File: src/rtl/wb_pwm_capture.sv
`timescale 1ns/1ps
// wb_pwm_capture: multi-channel PWM input capture with a Wishbone B4 pipelined
// read port. Each channel measures period and high time of its input in
// clock cycles and holds the latest result until it is replaced.
// Optional build macro PWM_CAPTURE_IRQ_EN adds an irq output (registered OR
// of every channel's valid flag).
module wb_pwm_capture #(
  parameter int BIT_NUM     = 8,
  parameter int CHANNEL_NUM = 3
) (
  input  logic                   wb_clk_i,
  input  logic                   wb_rst_ni,
  input  logic                   wb_cyc_i,
  input  logic                   wb_stb_i,
  input  logic                   wb_we_i,
  input  logic [3:0]             wb_adr_i,
  input  logic [31:0]            wb_dat_i,
  output logic [31:0]            wb_dat_o,
  output logic                   wb_ack_o,
  output logic                   wb_stall_o,
  input  logic [CHANNEL_NUM-1:0] pwm_in
`ifdef PWM_CAPTURE_IRQ_EN
  ,
  output logic                   irq
`endif
);

  localparam logic [BIT_NUM-1:0] MAX = '1;
  localparam logic [BIT_NUM-1:0] ONE = BIT_NUM'(1);

  logic                   req;
  logic                   ack_q;
  logic [31:0]            dat_q;
  logic [31:0]            rdata;
  logic [CHANNEL_NUM-1:0] valid_v;
  logic [CHANNEL_NUM-1:0] ovf_v;
  logic [BIT_NUM-1:0]     period_v [CHANNEL_NUM];
  logic [BIT_NUM-1:0]     high_v   [CHANNEL_NUM];

  // write data is never stored; fold it so it has a reader
  logic unused_dat;
  assign unused_dat = ^wb_dat_i;

  assign req        = wb_cyc_i & wb_stb_i;
  assign wb_stall_o = 1'b0;
  assign wb_ack_o   = ack_q;
  assign wb_dat_o   = dat_q;

  for (genvar c = 0; c < CHANNEL_NUM; c++) begin : g_ch
    logic               sync1_q, sync2_q, dly_q;
    logic               armed_q, armed_d;
    logic               valid_q, valid_d;
    logic               ovf_q, ovf_d;
    logic [BIT_NUM-1:0] pcnt_q, pcnt_d;
    logic [BIT_NUM-1:0] hcnt_q, hcnt_d;
    logic [BIT_NUM-1:0] period_q, period_d;
    logic [BIT_NUM-1:0] high_q, high_d;
    logic               s, rise, clr;

    assign s    = sync2_q;
    assign rise = sync2_q & ~dly_q;
    // period-word read of this channel, sampled this cycle
    assign clr  = req & ~wb_we_i & wb_adr_i[0] & (wb_adr_i[3:1] == 3'(c));

    assign valid_v[c]  = valid_q;
    assign ovf_v[c]    = ovf_q;
    assign period_v[c] = period_q;
    assign high_v[c]   = high_q;

    // measurement next state; a latch overrides a same-cycle read-clear
    always_comb begin
      pcnt_d   = (pcnt_q == MAX) ? pcnt_q : pcnt_q + ONE;
      hcnt_d   = (s && hcnt_q != MAX) ? hcnt_q + ONE : hcnt_q;
      armed_d  = armed_q;
      valid_d  = valid_q;
      ovf_d    = ovf_q;
      period_d = period_q;
      high_d   = high_q;
      if (clr) begin
        valid_d = 1'b0;
        ovf_d   = 1'b0;
      end
      if (rise) begin
        // the rise cycle itself is the first counted cycle of the new period
        pcnt_d  = ONE;
        hcnt_d  = ONE;
        armed_d = 1'b1;
        if (armed_q) begin
          period_d = pcnt_q;
          high_d   = hcnt_q;
          valid_d  = 1'b1;
          ovf_d    = 1'b0;
        end
      end else if (pcnt_q == MAX) begin
        period_d = MAX;
        high_d   = hcnt_q;
        valid_d  = 1'b1;
        ovf_d    = 1'b1;
        armed_d  = 1'b1;
        pcnt_d   = ONE;
        hcnt_d   = s ? ONE : '0;
      end
    end

    // synchronizer, edge history and measurement registers
    always_ff @(posedge wb_clk_i or negedge wb_rst_ni) begin
      if (!wb_rst_ni) begin
        sync1_q  <= 1'b0;
        sync2_q  <= 1'b0;
        dly_q    <= 1'b0;
        armed_q  <= 1'b0;
        valid_q  <= 1'b0;
        ovf_q    <= 1'b0;
        pcnt_q   <= '0;
        hcnt_q   <= '0;
        period_q <= '0;
        high_q   <= '0;
      end else begin
        sync1_q  <= pwm_in[c];
        sync2_q  <= sync1_q;
        dly_q    <= sync2_q;
        armed_q  <= armed_d;
        valid_q  <= valid_d;
        ovf_q    <= ovf_d;
        pcnt_q   <= pcnt_d;
        hcnt_q   <= hcnt_d;
        period_q <= period_d;
        high_q   <= high_d;
      end
    end
  end

  // read mux; channels beyond CHANNEL_NUM fall through to zero
  always_comb begin
    rdata = '0;
    for (int c = 0; c < CHANNEL_NUM; c++) begin
      if (wb_adr_i[3:1] == 3'(c)) begin
        rdata[31]          = valid_v[c];
        rdata[30]          = ovf_v[c];
        rdata[BIT_NUM-1:0] = wb_adr_i[0] ? period_v[c] : high_v[c];
      end
    end
  end

  // bus response: one-cycle ack for every strobe, data registered alongside
  always_ff @(posedge wb_clk_i or negedge wb_rst_ni) begin
    if (!wb_rst_ni) begin
      ack_q <= 1'b0;
      dat_q <= '0;
    end else begin
      ack_q <= req;
      dat_q <= (req && !wb_we_i) ? rdata : '0;
    end
  end

`ifdef PWM_CAPTURE_IRQ_EN
  logic irq_q;
  assign irq = irq_q;

  // interrupt follows any pending valid measurement one cycle later
  always_ff @(posedge wb_clk_i or negedge wb_rst_ni) begin
    if (!wb_rst_ni) irq_q <= 1'b0;
    else            irq_q <= |valid_v;
  end
`endif

endmodule

File: config.mk
export PLATFORM = ihp-sg13g2
export DESIGN_NAME = wb_pwm_capture
export DESIGN_NICKNAME = d
export VERILOG_FILES = /design/src/rtl/wb_pwm_capture.sv
export SDC_FILE = /design/constraint.sdc
export NUM_CORES = 1
export LEC_CHECK = 0
export ABC_CLOCK_PERIOD_IN_PS = 1300
export BUFFER_PORTS_ARGS = -buffer_cell sg13g2_buf_4
export CORE_AREA = 20 20 160 163
export DETAILED_ROUTE_END_ITERATION = 6
export DIE_AREA = 0 0 180 183
export GPL_TIMING_DRIVEN = 0
export HOLD_SLACK_MARGIN = 0.03
export PLACE_DENSITY_LB_ADDON = 0.12
export SLEW_MARGIN = 0
export SYNTH_ARGS = -nofsm -noshare
export SYNTH_HDL_FRONTEND = slang
export SYNTH_SLANG_ARGS = --single-unit
File: constraint.sdc
create_clock -name wb_clk_i -period 1.3 [get_ports wb_clk_i]
set_clock_uncertainty 0.05 [all_clocks]
set_input_delay 0.065 -clock wb_clk_i [delete_from_list [all_inputs] [get_ports wb_clk_i]]
set_output_delay 0.065 -clock wb_clk_i [all_outputs]
set_load 0.01 [all_outputs]
File: ihp-sg13g2_excerpts/config.mk
# Some lines of ihp-sg13g2/config.mk
# A value set with ?= is a default, which the design's own settings replace.
export DONT_USE_CELLS += \
sg13g2_lgcp_1 \
sg13g2_sighold \
sg13g2_slgcp_1 \
sg13g2_dfrbp_2
export CORE_MARGIN ?= 17.5
export PLACE_DENSITY ?= 0.65
export MIN_ROUTING_LAYER    ?= Metal2
export MAX_ROUTING_LAYER    ?= Metal5
File: ihp-sg13g2_excerpts/tech.lef
# Some lines of ihp-sg13g2/lef/sg13g2_tech.lef
LAYER Metal2
  TYPE ROUTING ;
  DIRECTION VERTICAL ;
  PITCH 0.48 ;
  WIDTH 0.20 ;
END Metal2
LAYER Metal3
  TYPE ROUTING ;
  DIRECTION HORIZONTAL ;
  PITCH 0.42 ;
  WIDTH 0.20 ;
END Metal3
LAYER Metal4
  TYPE ROUTING ;
  DIRECTION VERTICAL ;
  PITCH 0.48 ;
  WIDTH 0.20 ;
END Metal4
LAYER Metal5
  TYPE ROUTING ;
  DIRECTION HORIZONTAL ;
  PITCH 0.42 ;
  WIDTH 0.20 ;
END Metal5
# Some lines of ihp-sg13g2/lef/sg13g2_stdcell.lef
SITE CoreSite
  CLASS CORE ;
  SIZE 0.48 BY 3.78 ;
END CoreSite
File: ihp-sg13g2_excerpts/setRC.tcl
# Some lines of ihp-sg13g2/setRC.tcl
# Resistance in kohm and capacitance in pF, per um of wire. Final timing uses extracted values instead.
set_layer_rc -layer Metal2 -resistance 2.53519E-03 -capacitance 1.69121E-04
set_layer_rc -layer Metal3 -resistance 1.54329E-03 -capacitance 1.82832E-04
set_layer_rc -layer Metal4 -resistance 6.31424E-04 -capacitance 1.66454E-04
set_layer_rc -layer Metal5 -resistance 6.84051E-04 -capacitance 8.57431E-05
set_wire_rc -signal -resistance 2.07259E-03 -capacitance 1.73072E-04
set_wire_rc -clock -resistance 2.48603E-03 -capacitance 1.44812E-04
File: ihp-sg13g2_excerpts/cells.lib
/* An excerpt, not the whole library; the values are those that the flow read. Cells: for some kinds
   of gate, the type with the most total area after synthesis (run 1). Some cells of the worst setup
   path after synthesis (run 1) are included. Some of that path's arcs have their delay table, in
   full. The other tables are samples, cut to their first index points. Other cells, attributes and
   tables are omitted. */
/* ihp-sg13g2/lib/sg13g2_stdcell_typ_1p20V_25C.lib */
library (sg13g2_stdcell_typ_1p20V_25C) {
  delay_model : table_lookup;
  capacitive_load_unit (1,pf);
  leakage_power_unit : "1pW";
  time_unit : "1ns";
  voltage_unit : "1V";
  nom_temperature : 25;
  nom_voltage : 1.2;
  operating_conditions (sg13g2_stdcell_typ_1p20V_25C) {
    process : 1;
    temperature : 25;
    voltage : 1.2;
  }
  power_lut_template (POWER_7x7ds1) {
    variable_1 : input_transition_time;
    variable_2 : total_output_net_capacitance;
  }
  lu_table_template (TIMING_DELAY_7x7ds1) {
    variable_1 : input_net_transition;
    variable_2 : total_output_net_capacitance;
  }
  power_lut_template (passive_POWER_7x1ds1) {
    variable_1 : input_transition_time;
  }
  cell (sg13g2_and2_2) {
    area : 10.8864;
    pin (X) {
      direction : "output";
      function : "(A*B)";
      timing () {
        related_pin : "A";
        timing_sense : positive_unate;
        timing_type : combinational;
        cell_fall (TIMING_DELAY_7x7ds1) {
          index_1 ("0.0186, 0.0966, 0.174, 0.3294, 0.6408, 1.263, 2.5074");
          index_2 ("0.001, 0.0468, 0.078, 0.1296, 0.216, 0.36, 0.6");
          values ( \
            "0.0697202, 0.133796, 0.169138, 0.226703, 0.322643, 0.482358, 0.748029", \
            "0.107872, 0.173003, 0.208541, 0.266091, 0.36202, 0.521536, 0.787212", \
            "0.134047, 0.201221, 0.236696, 0.294344, 0.390263, 0.549864, 0.815429", \
            "0.172151, 0.244054, 0.279942, 0.337329, 0.433132, 0.592437, 0.85808", \
            "0.225193, 0.306963, 0.342876, 0.400576, 0.49614, 0.654882, 0.919966", \
            "0.291678, 0.388663, 0.427727, 0.486373, 0.580926, 0.737878, 1.00277", \
            "0.375154, 0.493895, 0.537541, 0.598657, 0.694231, 0.852727, 1.11755" \
          );
        }
      }
    }
    pin (A) {
      direction : "input";
      capacitance : 0.00253864;
      rise_capacitance : 0.00254264;
      fall_capacitance : 0.00253463;
    }
    pin (B) {
      direction : "input";
      capacitance : 0.00255322;
      rise_capacitance : 0.00261141;
      fall_capacitance : 0.00249503;
    }
  }
  cell (sg13g2_buf_1) {
    area : 7.2576;
    cell_leakage_power : 110.317;
    pin (X) {
      direction : "output";
      function : "A";
    }
    pin (A) {
      direction : "input";
      capacitance : 0.00226339;
      rise_capacitance : 0.00229273;
      fall_capacitance : 0.00223405;
    }
  }
  cell (sg13g2_buf_8) {
    area : 23.5872;
    pin (X) {
      direction : "output";
      function : "A";
      timing () {
        related_pin : "A";
        timing_sense : positive_unate;
        timing_type : combinational;
        cell_fall (TIMING_DELAY_7x7ds1) {
          index_1 ("0.0186, 0.0966, 0.174, 0.3294, 0.6408, 1.263, 2.5074");
          index_2 ("0.001, 0.1872, 0.312, 0.5184, 0.864, 1.44, 2.4");
          values ( \
            "0.0630408, 0.128584, 0.164302, 0.222447, 0.319423, 0.480942, 0.749679", \
            "0.100198, 0.166951, 0.202729, 0.260967, 0.357986, 0.519298, 0.787991", \
            "0.124937, 0.193854, 0.229647, 0.287936, 0.384826, 0.546217, 0.814808", \
            "0.160674, 0.234479, 0.270332, 0.328381, 0.425315, 0.58644, 0.855168", \
            "0.209615, 0.292884, 0.329405, 0.386781, 0.483137, 0.643491, 0.912004", \
            "0.270826, 0.368124, 0.405768, 0.465241, 0.5607, 0.720198, 0.98756", \
            "0.347584, 0.465706, 0.509064, 0.569767, 0.666411, 0.82741, 1.09411" \
          );
        }
      }
    }
    pin (A) {
      direction : "input";
      capacitance : 0.00856578;
      rise_capacitance : 0.00870885;
      fall_capacitance : 0.00842272;
    }
  }
  cell (sg13g2_dfrbpq_1) {
    area : 48.9888;
    cell_leakage_power : 510.516;
    pin (Q) {
      direction : "output";
      function : "IQ";
    }
    pin (CLK) {
      direction : "input";
      capacitance : 0.00276968;
      rise_capacitance : 0.00296935;
      fall_capacitance : 0.00253673;
      internal_power () {
        rise_power (passive_POWER_7x1ds1) {
          index_1 ("0.0186, 0.0966, 0.174");
          values ( \
            "0.0110468, 0.0106605, 0.0106869" \
          );
        }
      }
    }
    pin (D) {
      direction : "input";
      capacitance : 0.00141962;
      rise_capacitance : 0.00140953;
      fall_capacitance : 0.00142972;
    }
    pin (RESET_B) {
      direction : "input";
      capacitance : 0.00508666;
      rise_capacitance : 0.00509659;
      fall_capacitance : 0.00507838;
    }
    ff (IQ,IQN) {
      clear : "RESET_B'";
      clocked_on : "CLK";
      next_state : "D";
    }
  }
  cell (sg13g2_mux2_1) {
    area : 18.144;
    cell_leakage_power : 246.339;
    pin (X) {
      direction : "output";
      function : "(!S*A0)+(S*A1)";
      internal_power () {
        related_pin : "S";
        rise_power (POWER_7x7ds1) {
          index_1 ("0.0186, 0.0966");
          index_2 ("0.001, 0.0234");
          values ( \
            "0.00907677, 0.00945737", \
            "0.00898543, 0.00934673" \
          );
        }
      }
    }
    pin (A0) {
      direction : "input";
      capacitance : 0.00278055;
      rise_capacitance : 0.00282301;
      fall_capacitance : 0.00273808;
    }
    pin (A1) {
      direction : "input";
      capacitance : 0.00288461;
      rise_capacitance : 0.0029269;
      fall_capacitance : 0.00284232;
    }
    pin (S) {
      direction : "input";
      capacitance : 0.00505031;
      rise_capacitance : 0.00509659;
      fall_capacitance : 0.00500403;
    }
  }
  cell (sg13g2_nor2_1) {
    area : 7.2576;
    cell_leakage_power : 82.9235;
    pin (Y) {
      direction : "output";
      function : "!(A+B)";
    }
    pin (A) {
      direction : "input";
      capacitance : 0.00304068;
      rise_capacitance : 0.00301218;
      fall_capacitance : 0.00306918;
    }
    pin (B) {
      direction : "input";
      capacitance : 0.00291906;
      rise_capacitance : 0.00299277;
      fall_capacitance : 0.00284534;
    }
  }
  cell (sg13g2_o21ai_1) {
    area : 9.072;
    cell_leakage_power : 126.64;
    pin (Y) {
      direction : "output";
      function : "!((A1+A2)*B1)";
    }
    pin (A1) {
      direction : "input";
      capacitance : 0.00337155;
      rise_capacitance : 0.00346418;
      fall_capacitance : 0.00327892;
    }
    pin (A2) {
      direction : "input";
      capacitance : 0.0033406;
      rise_capacitance : 0.00352754;
      fall_capacitance : 0.00315366;
    }
    pin (B1) {
      direction : "input";
      capacitance : 0.00320963;
      rise_capacitance : 0.00329962;
      fall_capacitance : 0.00311964;
    }
  }
}
Word-level counts from Yosys, hierarchy flattened
Cells that the tools add are included.
- bits in registers: 147
- bits of input ports: 44
- word-level logic and storage cells: 153
- add/subtract/negate cells: 6
- equality and inequality tests: 11
- muxes and demuxes: 76
- bitwise gates (word level): 13
- reductions and logical operators: 15
- operator list (operator ; number):
    $mux W8 ; 39
    $add A8 B1 Y8 const B ; 6
    $mux W1 ; 33
    $mux W32 ; 1
    $eq A8 B8 Y1 const B ; 3
    $ne A8 B8 Y1 const B ; 3
    $and A1 B1 Y1 ; 9
    $reduce_bool A3 Y1 ; 3
    $mux W2 ; 3
    $ne A2 B2 Y1 const B ; 3
    $reduce_and A2 Y1 ; 3
    $reduce_bool A2 Y1 ; 3
    $logic_and A1 B1 Y1 ; 4
    $not A1 Y1 ; 4
    $eq A3 B1 Y1 const B ; 1
    $eq A3 B2 Y1 const B ; 1
    $logic_not A3 Y1 ; 1
    $logic_not A1 Y1 ; 1

Logic depth before layout (Yosys ltp)
Gate-level depths: netlist (run 1).
- word-level depth: 7
- mapped depth: 8

Worst setup path after synthesis (run 1)
No wires, ideal clock.
- kind: register to register
- from: register g_ch[0].pcnt_q[0]
- to: register g_ch[0].high_q[1]
- library setup time: 0.118 ns
- arrival time: 0.960 ns
- required time: 1.132 ns
- path slack: 0.173 ns
- stages on the path, launching flop included: 9
- buffers on the path: 4
- period minus slack after synthesis: 1.127 ns
- cell sequence: dfrbpq_1 > buf_8 > and4_1 > buf_8 > nand3b_1 > buf_4 > and2_2 > buf_8 > mux2_1
- cells in the longest elaborated chain, start to end: 3
- RTL lines (what ; RTL line ; source):
    start, declared ; 54 ; logic [BIT_NUM-1:0] pcnt_q, pcnt_d;
    start signal, assigned ; 125 ; pcnt_q <= pcnt_d;
    $eq A8 B8 Y1 ; 94 ; end else if (pcnt_q == MAX) begin
    $reduce_bool A2 Y1 (no line) ; -- ;
    $reduce_and A2 Y1 (no line) ; -- ;
    end signal, assigned ; 128 ; high_q <= high_d;
    end, declared ; 57 ; logic [BIT_NUM-1:0] high_q, high_d;
No other way between the ends.
A chain may end at the register's enable or synchronous reset.

Worst setup path after layout (run 1)
- from: input port wb_adr_i[1]
- to: register dat_q[3], in the netlist wb_dat_o[3]
- cells in the longest elaborated chain, start to end: 5
- elaborated cells on any way between the ends: 7
- classes of those cells: eq/ne (2); mux (4); reduce/logical (1)
- RTL lines (what ; RTL line ; source):
    start, declared ; 16 ; input logic [3:0] wb_adr_i,
    $logic_not A3 Y1 ; 137 ; if (wb_adr_i[3:1] == 3'(c)) begin
    $mux W8 (2 in series) ; 137 ;
    $mux W8 (*) ; 137 ;
    $mux W32 (*) ; 152 ; dat_q <= (req && !wb_we_i) ? rdata : '0;
    end signal, assigned ; 152 ;
    end, declared ; 33 ; logic [31:0] dat_q;
Every way passes the cells marked *; elsewhere a longest branch is shown, timed or not.

Cells and area after synthesis (run 1), for the excerpt's cell types
- instances and area (cell ; number ; area of all instances (um2)):
    dfrbpq_1 ; 125 ; 6123.6
    mux2_1 ; 36 ; 653.2
    o21ai_1 ; 55 ; 499.0
    buf_1 ; 39 ; 283.0
    nor2_1 ; 38 ; 275.8
    buf_8 ; 6 ; 141.5
    and2_2 ; 1 ; 10.9
    types not in the excerpt (28) ; 265 ; 2693.7
    total ; 565 ; 10680.7

Slew, load and delay along the worst setup path after synthesis (run 1)
No wires, ideal clock.
- kind: register to register
- clock arrival at the launching flip-flop: 0.0000 ns
- arc by arc (cell ; arc ; edge in and out ; slew at the input (ns) ; output load (pF) ; arc delay (ns) ; output arrival (ns)):
    dfrbpq_1 ; CLK to Q ; rise to rise ; 0.0000 ; 0.0087 ; 0.1698 ; 0.1698
    buf_8 ; A to X ; rise to rise ; 0.0467 ; 0.0197 ; 0.0769 ; 0.2466
    and4_1 ; B to X ; rise to rise ; 0.0247 ; 0.0087 ; 0.1585 ; 0.4052
    buf_8 ; A to X ; rise to rise ; 0.0610 ; 0.0200 ; 0.0840 ; 0.4891
    nand3b_1 ; B to Y ; rise to fall ; 0.0255 ; 0.0036 ; 0.0740 ; 0.5631
    buf_4 ; A to X ; fall to fall ; 0.0586 ; 0.0287 ; 0.1010 ; 0.6641
    and2_2 ; A to X ; fall to fall ; 0.0377 ; 0.0084 ; 0.0895 ; 0.7536
    buf_8 ; A to X ; fall to fall ; 0.0304 ; 0.0432 ; 0.0835 ; 0.8371
    mux2_1 ; S to X ; fall to rise ; 0.0319 ; 0.0014 ; 0.1225 ; 0.9596
- arrival time: 0.9596 ns
- required time: 1.1322 ns
- path slack: 0.1725 ns

==> impl_metrics.py, run 1 <==
metrics = {
    "run_status": {
        "status": "complete, but fails checks",
        "violations": "fanout limit",
    },
    "timing": {
        "finalCritPeriodShare": 0.993,
        "setup_viol": 0,
        "tightest_slew_ns": 0.261,
        "finalHoldViolCount": 0,
        "fmax_mhz": 775,
        "maxSlewViolCount": 0,
        "rsz0062_at_grt": "false",
        "period_needed_ns": 1.29,
        "timing.setup.tns_ns": 0,
        "hold_ws_ns": 0.0806,
        "fanout_violations": 1,
        "slew_headroom": 0.896,
    },
    "power": {
        "internal-power_uw": 9940,
        "seq_power_share": 0.505,
        "leakagePower_uw": 0.502,
        "p_comb_frac": 0.073,
        "p_sw_frac": 0.177,
        "ir_worst_vdd_v": 0.00812,
        "power_uw": 12100,
        "power_density_nw_per_um2": 909,
        "p_sw_uw": 2130,
        "power.share.clock": 0.422,
    },
    "worst_setup_path": {
        "critPathKind": "in2reg",
        "crit_start": "wb_adr_i[1]",
        "r2r-start": "g_ch[0].pcnt_q[0]$_DFF_PN0_",
        "worstPathCellList": "dlygate4sd3_1, buf_4, nor2b_2, buf_2, buf_1, a22oi_1, o21ai_1, and3_1",
        "path_depth": 8,
        "worst-path-buf-inv": 4,
        "worst-r2r-cell-count": 10,
        "rrSetupSlack_ns": 0.02,
        "critPathLaunchType": "input pin",
        "critPathCapture": "wb_dat_o[3]$_DFF_PN0_",
        "worstReg2RegEnd": "g_ch[0].high_q[1]$_DFFE_PN0P_",
        "critical_path.slowest_cell": "dlygate4sd3_1",
        "critPathMaxStageDelay_ns": 0.37,
        "crit_family": "buffers and inverters",
        "crit_required_ns": 1.50,
        "crit_arrival_ns": 1.49,
        "worst_setup_path_end_kind": "flop",
        "worstPathMaxFanout": 8,
    },
    "logic_synthesis": {
        "yosysSeqAreaShare": 0.573,
        "synth_top_cell_area_share": 0.573,
        "synth_cell_types": 35,
        "yosysWarnings": 1,
        "avgSynthCellArea_sq_um": 18.9,
        "synth.area.top_cells": "dfrbpq_1 57%, mux2_1 6.1%, o21ai_1 4.7%",
        "ys_seq_elements": 125,
        "synth_area_leader_cell": "dfrbpq_1",
        "synth_cells": 565,
        "syn-cell-area_sq_um": 10700,
    },
    "clocking": {
        "clkTransAtPathRegs_ns": 0.02,
        "ctsRootBufferMaster": "buf_8",
        "htree_num_levels": 5,
        "cts_sinks": 125,
        "clkLatencyLatePin_ns": 0.37,
        "clk_path_buf_depth": 3,
        "cts_tree": "built",
        "cts-buffers-inserted": 49,
    },
    "layout": {
        "nFillCells": 882,
        "multi_input_area_sq_um": 3730,
        "drive_gt1_frac": 0.169,
        "fin_util": 0.680,
        "fin_nets": 763,
        "finalNonFillerCells": 720,
        "area_growth_pct": 24.3,
        "diodes": 0,
        "seq_area_sq_um": 6140,
    },
    "die": {
        "die_area_sq_um": 32900,
        "die_h_um": 183,
        "start_util": 0.547,
        "ios": 78,
        "die_x_um": 180,
        "core.rowCount": 37,
        "nWellTaps": 0,
        "core_sq_um": 19500,
    },
    "routing": {
        "drcViolationCount": 0,
        "wire_per_inst_um": 26.6,
        "first_pass_iters": 4,
        "vias_per_cell": 6.16,
        "drt_wl_total_um": 19100,
        "drtAntennaViolNets": 0,
        "drt_iter0_drc": 234,
        "route.vias.total": 4433,
    },
    "flow_run": {
        "drv_cap": 0,
    },
    "placed_design": {
        "io_buffers": 20,
        "hpwl_um": 13600,
        "globalplace.congestion": 0.508,
        "placed_cells": 648,
    },
    "hold_path": {
        "hold_path_class": "in2reg",
    },
    "grt": {
        "grt_pass1_vias": 4584,
        "grt_max_degree": 17,
        "antenna_found_initial": 0,
        "grt-ovfl-total": 0,
        "groute.usage.overall": 0.0796,
        "grt_pass1_wl_um": 30400,
    },
}
## placed cells by master, fill, tap and decap left out, drive strengths merged, types with 7 or more instances in the layout
master	instances
buf	185
dfrbpq	125
o21ai	55
nor2	38
mux2	36
inv	33
nand2	33
a21oi	25
tielo	23
nand3	18
xnor2	18
a22oi	17
nand4	11
dlygate4sd3	11
nor2b	11
or2	10
and4	10
and2	10
nor3	10
and3	9
nand3b	7
## logic make-up (layout without fill, tap and decap cells)
| kind of cell | after synthesis | count (layout) | synth area share |
|---|---|---|---|
| AND/OR/NAND/NOR | 180 | 180 | 0.158 |
| flip-flops | 125 | 125 | 0.573 |
| AO/OA/AOI/OAI | 103 | 103 | 0.0927 |
| buffers and inverters | 96 | 229 | 0.0770 |
| multiplexers | 38 | 38 | 0.0683 |
| XOR/XNOR | 22 | 22 | 0.0299 |
| other | 1 | 23 | 0.000680 |
## state kept, by name, summed over array words and instances (netlist names)
name and count:
g_ch.armed_q 3, g_ch.dly_q 3, g_ch.hcnt_q 24, g_ch.high_q 24, g_ch.ovf_q 3, g_ch.pcnt_q 24
g_ch.period_q 24, g_ch.s 3, g_ch.sync1_q 3, g_ch.valid_q 3, wb_ack_o 1, wb_dat_o 10
## area by class of cell
cell class | instances | share of cell area
tie cells | 23 | 0.0126
flip-flops and latches | 125 | 0.462
repair buffers | 84 | 0.0716
inverters | 30 | 0.0123
clock buffers | 49 | 0.113
multi-input cells | 343 | 0.281
clock inverters | 3 | 0.00123
plain buffers | 63 | 0.0456
## synth_stat cells, drive strengths merged
master	instances
dfrbpq	125
buf	66
o21ai	55
nor2	38
mux2	36
nand2	33
inv	30
a21oi	25
nand3	18
xnor2	18
a22oi	17
nand4	11
nor2b	11
and2	10
and4	10
nor3	10
or2	10
and3	9
nand3b	7
nand2b	6
a21o	4
or3	4
xor2	4
nor4	3
a221oi	2
mux4	2
tielo	1
## power by group through the flow
stage,sequential (uW),clock (uW),combinational (uW)
after global routing,6140,5340,975
after global placement,6100,0,797
after detailed placement,6110,0,850
after CTS,6090,5120,877
after floorplan,6010,0,639
final,6100,5090,882
## routing by layer
| metal | routed length (um) | global-route usage |
|---|---|---|
| Metal2 | 10200 | 0.203 |
| Metal3 | 8350 | 0.124 |
| Metal4 | 532 | 0.000553 |
| Metal5 | 0 | 0 |
## repair_timing
action,4_1_cts,5_1_grt
hold endpoints to repair,16,0
setup buffers,6,6
hold buffers,11,0
resized for setup,18,14
setup endpoints to repair,36,43
pin swaps,3,2
## worst min-delay path, stage by stage
cell and delay (ns):
buf_4 0.06, nor2b_1 0.08, a221oi_1 0.09, a21o_1 0.08
o21ai_1 0.07
## worst min-delay path by stage
| stage | start | endpoint | slack [ns] | depth (start not counted) |
|---|---|---|---|---|
| finish | wb_adr_i[2] | wb_dat_o[0]$_DFF_PN0_ | 0.08 | 5 |
| global route | pwm_in[1] | g_ch[1].sync1_q$_DFF_PN0_ | 0.06 | 2 |
| CTS | wb_adr_i[2] | wb_dat_o[0]$_DFF_PN0_ | 0.06 | 5 |
| detailed placement | pwm_in[2] | g_ch[2].sync1_q$_DFF_PN0_ | 0.11 | 1 |
| global placement | pwm_in[2] | g_ch[2].sync1_q$_DFF_PN0_ | 0.11 | 1 |
| floorplan | pwm_in[0] | g_ch[0].sync1_q$_DFF_PN0_ | 0.05 | 0 |
## metrics by stage
stage	area, sq um	setup WS [ns]
floorplan	10800	0.173
global placement	11100	0.120
detailed placement	11400	-0.270
CTS	13200	0.00000799
global route	13300	0.00289
finish	13300	0.00915
(Power assumes the default switching activity.)
==> run 2: changes to the inputs <==
--- a/config.mk
+++ b/config.mk
@@ -7,9 +7,10 @@
 export LEC_CHECK = 0
 export ABC_CLOCK_PERIOD_IN_PS = 1300
 export BUFFER_PORTS_ARGS = -buffer_cell sg13g2_buf_4
-export CORE_AREA = 20 20 160 163
+export CORE_AREA = 20 20 153 169
+export CTS_BUF_LIST = sg13g2_buf_8
 export DETAILED_ROUTE_END_ITERATION = 6
-export DIE_AREA = 0 0 180 183
+export DIE_AREA = 0 0 173 189
 export GPL_TIMING_DRIVEN = 0
 export HOLD_SLACK_MARGIN = 0.03
 export PLACE_DENSITY_LB_ADDON = 0.12
==> impl_metrics.py, run 2 (synthesis gave the netlist of run 1 again) <==
metrics = {
    "routing": {
        "drtAntennaViolNets": 0,
        "wire_per_inst_um": 26.3,
        "drt_wl_total_um": 18700,
        "first_pass_iters": 4,
        "vias_per_cell": 6.16,
        "drt_iter0_drc": 226,
        "drcViolationCount": 0,
        "route.vias.total": 4378,
    },
    "power": {
        "power.share.clock": 0.366,
        "internal-power_uw": 9060,
        "ir_worst_vdd_v": 0.00868,
        "p_sw_frac": 0.177,
        "seq_power_share": 0.554,
        "p_comb_frac": 0.080,
        "power_density_nw_per_um2": 855,
        "p_sw_uw": 1950,
        "leakagePower_uw": 0.477,
    },
    "worst_setup_path": {
        "worstPathCellList": "nand4_1, nor3_2, buf_8, buf_8, nor2b_2, buf_16, mux2_1",
        "r2r-start": "g_ch[1].pcnt_q[4]$_DFF_PN0_",
        "rrSetupSlack_ns": 0.08,
        "crit_arrival_ns": 1.35,
        "critPathKind": "reg2reg",
        "critPathLaunchType": "flop",
        "critical_path.slowest_cell": "dfrbpq_1",
        "worst-r2r-cell-count": 7,
        "crit_required_ns": 1.43,
        "cpMostUsedCell": "buf_8",
        "worst_setup_path_end_kind": "flop",
        "worstReg2RegEnd": "g_ch[1].high_q[1]$_DFFE_PN0P_",
        "critPathMaxStageDelay_ns": 0.23,
        "worstPathMaxFanout": 8,
    },
    "die": {
        "nWellTaps": 0,
        "core.rowCount": 38,
        "die_h_um": 189,
        "ios": 78,
        "start_util": 0.561,
        "die_area_sq_um": 32700,
        "die_x_um": 173,
        "core_sq_um": 19000,
    },
    "timing": {
        "hold_ws_ns": 0.0447,
        "tightest_slew_ns": 0.251,
        "post-route-worst-setup-slack_ns": 0.0773,
        "fanout_violations": 1,
        "slew_headroom": 0.900,
        "period_needed_ns": 1.22,
        "finalHoldViolCount": 0,
        "fmax_mhz": 818,
        "maxSlewViolCount": 0,
        "finalCritPeriodShare": 0.941,
        "setup_viol": 0,
    },
    "placed_design": {
        "io_buffers": 20,
        "hpwl_um": 13500,
        "globalplace.congestion": 0.520,
        "dp_slack_ns": -0.253,
    },
    "run_status": {
        "violations": "fanout limit",
        "status": "complete, but fails checks",
    },
    "clocking": {
        "cts_tree": "built",
        "htree_num_levels": 5,
        "clkLatencyLatePin_ns": 0.30,
        "cts-buffers-inserted": 49,
        "clk_path_buf_depth": 3,
        "ctsRootBufferMaster": "buf_8",
        "clkTransAtPathRegs_ns": 0.02,
        "cts_sinks": 125,
    },
    "layout": {
        "mostFrequentLayoutCell": "dfrbpq_1",
        "fin_util": 0.676,
        "final_cell_mix": "119 x dfrbpq_1, 76 x buf_1, 56 x buf_8",
        "nFillCells": 902,
        "diodes": 0,
        "area_growth_pct": 20.5,
        "drive_gt1_frac": 0.169,
        "fin_nets": 754,
    },
    "grt": {
        "grt_pass1_wl_um": 29800,
        "grt_pass1_vias": 4488,
        "groute.usage.overall": 0.0785,
        "antenna_found_initial": 0,
        "grt-ovfl-total": 0,
        "grt_max_degree": 17,
    },
    "hold_path": {
        "holdPathStages": 3,
        "hold-path-endpoint": "g_ch[2].valid_q$_DFF_PN0_",
        "hp-start": "wb_adr_i[1]",
        "hold_path_class": "in2reg",
    },
    "flow_run": {
        "drv_cap": 0,
    },
}
-- run 2: power groups by stage --
stage	Clock [uW]	Combinational (uW)	Sequential [uW]
3_3_place_gp	0	791	6100
5_1_grt	4230	982	6130
3_5_place_dp	0	841	6110
4_1_cts	4050	872	6070
2_1_floorplan	0	639	6010
6_report	4030	882	6090
-- run 2: repair_timing --
item	4_1_cts	5_1_grt
setup buffers	6	2
endpoints found under the hold margin	8	0
hold buffers	7	0
resized for setup	15	17
setup endpoints to repair	26	45
cloned	0	0
pin swaps	2	5
-- run 2: critical path: cells and delay by family, from the launching register on --
family        cells  cell delay, ns
flops             1            0.23
simple gates      3            0.43
mux               1            0.13
buf+inv           3            0.28
-- run 2: layout make-up --
| type | instances | area (sq um) | share of cell area |
|---|---|---|---|
| plain buffers | 61 | 595 | 0.0462 |
| clock buffers | 49 | 1160 | 0.0898 |
| clock inverters | 3 | 16.3 | 0.00127 |
| inverters | 30 | 163 | 0.0127 |
| multi-input cells | 343 | 3740 | 0.290 |
| flip-flops and latches | 125 | 6130 | 0.477 |
| tie cells | 23 | 167 | 0.0130 |
| repair buffers | 77 | 902 | 0.0701 |
-- run 2: stage by stage --
| step | area (sq um) | TNS [ns] | total power, uW | instances |
|---|---|---|---|---|
| after floorplan | 10800 | 0 | 6650 | 587 |
| after global placement | 11100 | 0 | 6890 | 607 |
| after detailed placement | 11400 | -3.67 | 6950 | 649 |
| after CTS | 12800 | -0.00477 | 11000 | 714 |
| after global routing | 12900 | -0.000894 | 11300 | 711 |
| final | 12900 | 0 | 11000 | 711 |
-- run 2: worst max path at each step --
stage,cells past startpoint,start,slack [ns],to
2_1_floorplan,8,g_ch[0].pcnt_q[0]$_DFF_PN0_,0.17,g_ch[0].high_q[1]$_DFFE_PN0P_
3_3_place_gp,8,g_ch[0].pcnt_q[0]$_DFF_PN0_,0.13,g_ch[0].high_q[6]$_DFFE_PN0P_
3_5_place_dp,8,g_ch[0].s$_DFF_PN0_,-0.25,g_ch[0].high_q[7]$_DFFE_PN0P_
4_1_cts,10,g_ch[0].pcnt_q[0]$_DFF_PN0_,-0.005,g_ch[0].high_q[7]$_DFFE_PN0P_
5_1_grt,9,g_ch[1].pcnt_q[1]$_DFF_PN0_,-0.0009,g_ch[1].armed_q$_DFFE_PN0P_
6_report,7,g_ch[1].pcnt_q[4]$_DFF_PN0_,0.08,g_ch[1].high_q[1]$_DFFE_PN0P_
-- run 2: layer usage --
layer   global-route usage  vias to the layer above  wire length, um
Metal1                   -                     2288                -
Metal4                   0                        0              456
Metal2               0.205                     2008            10200
Metal5                   0                        -                0
Metal3               0.119                       82             8010
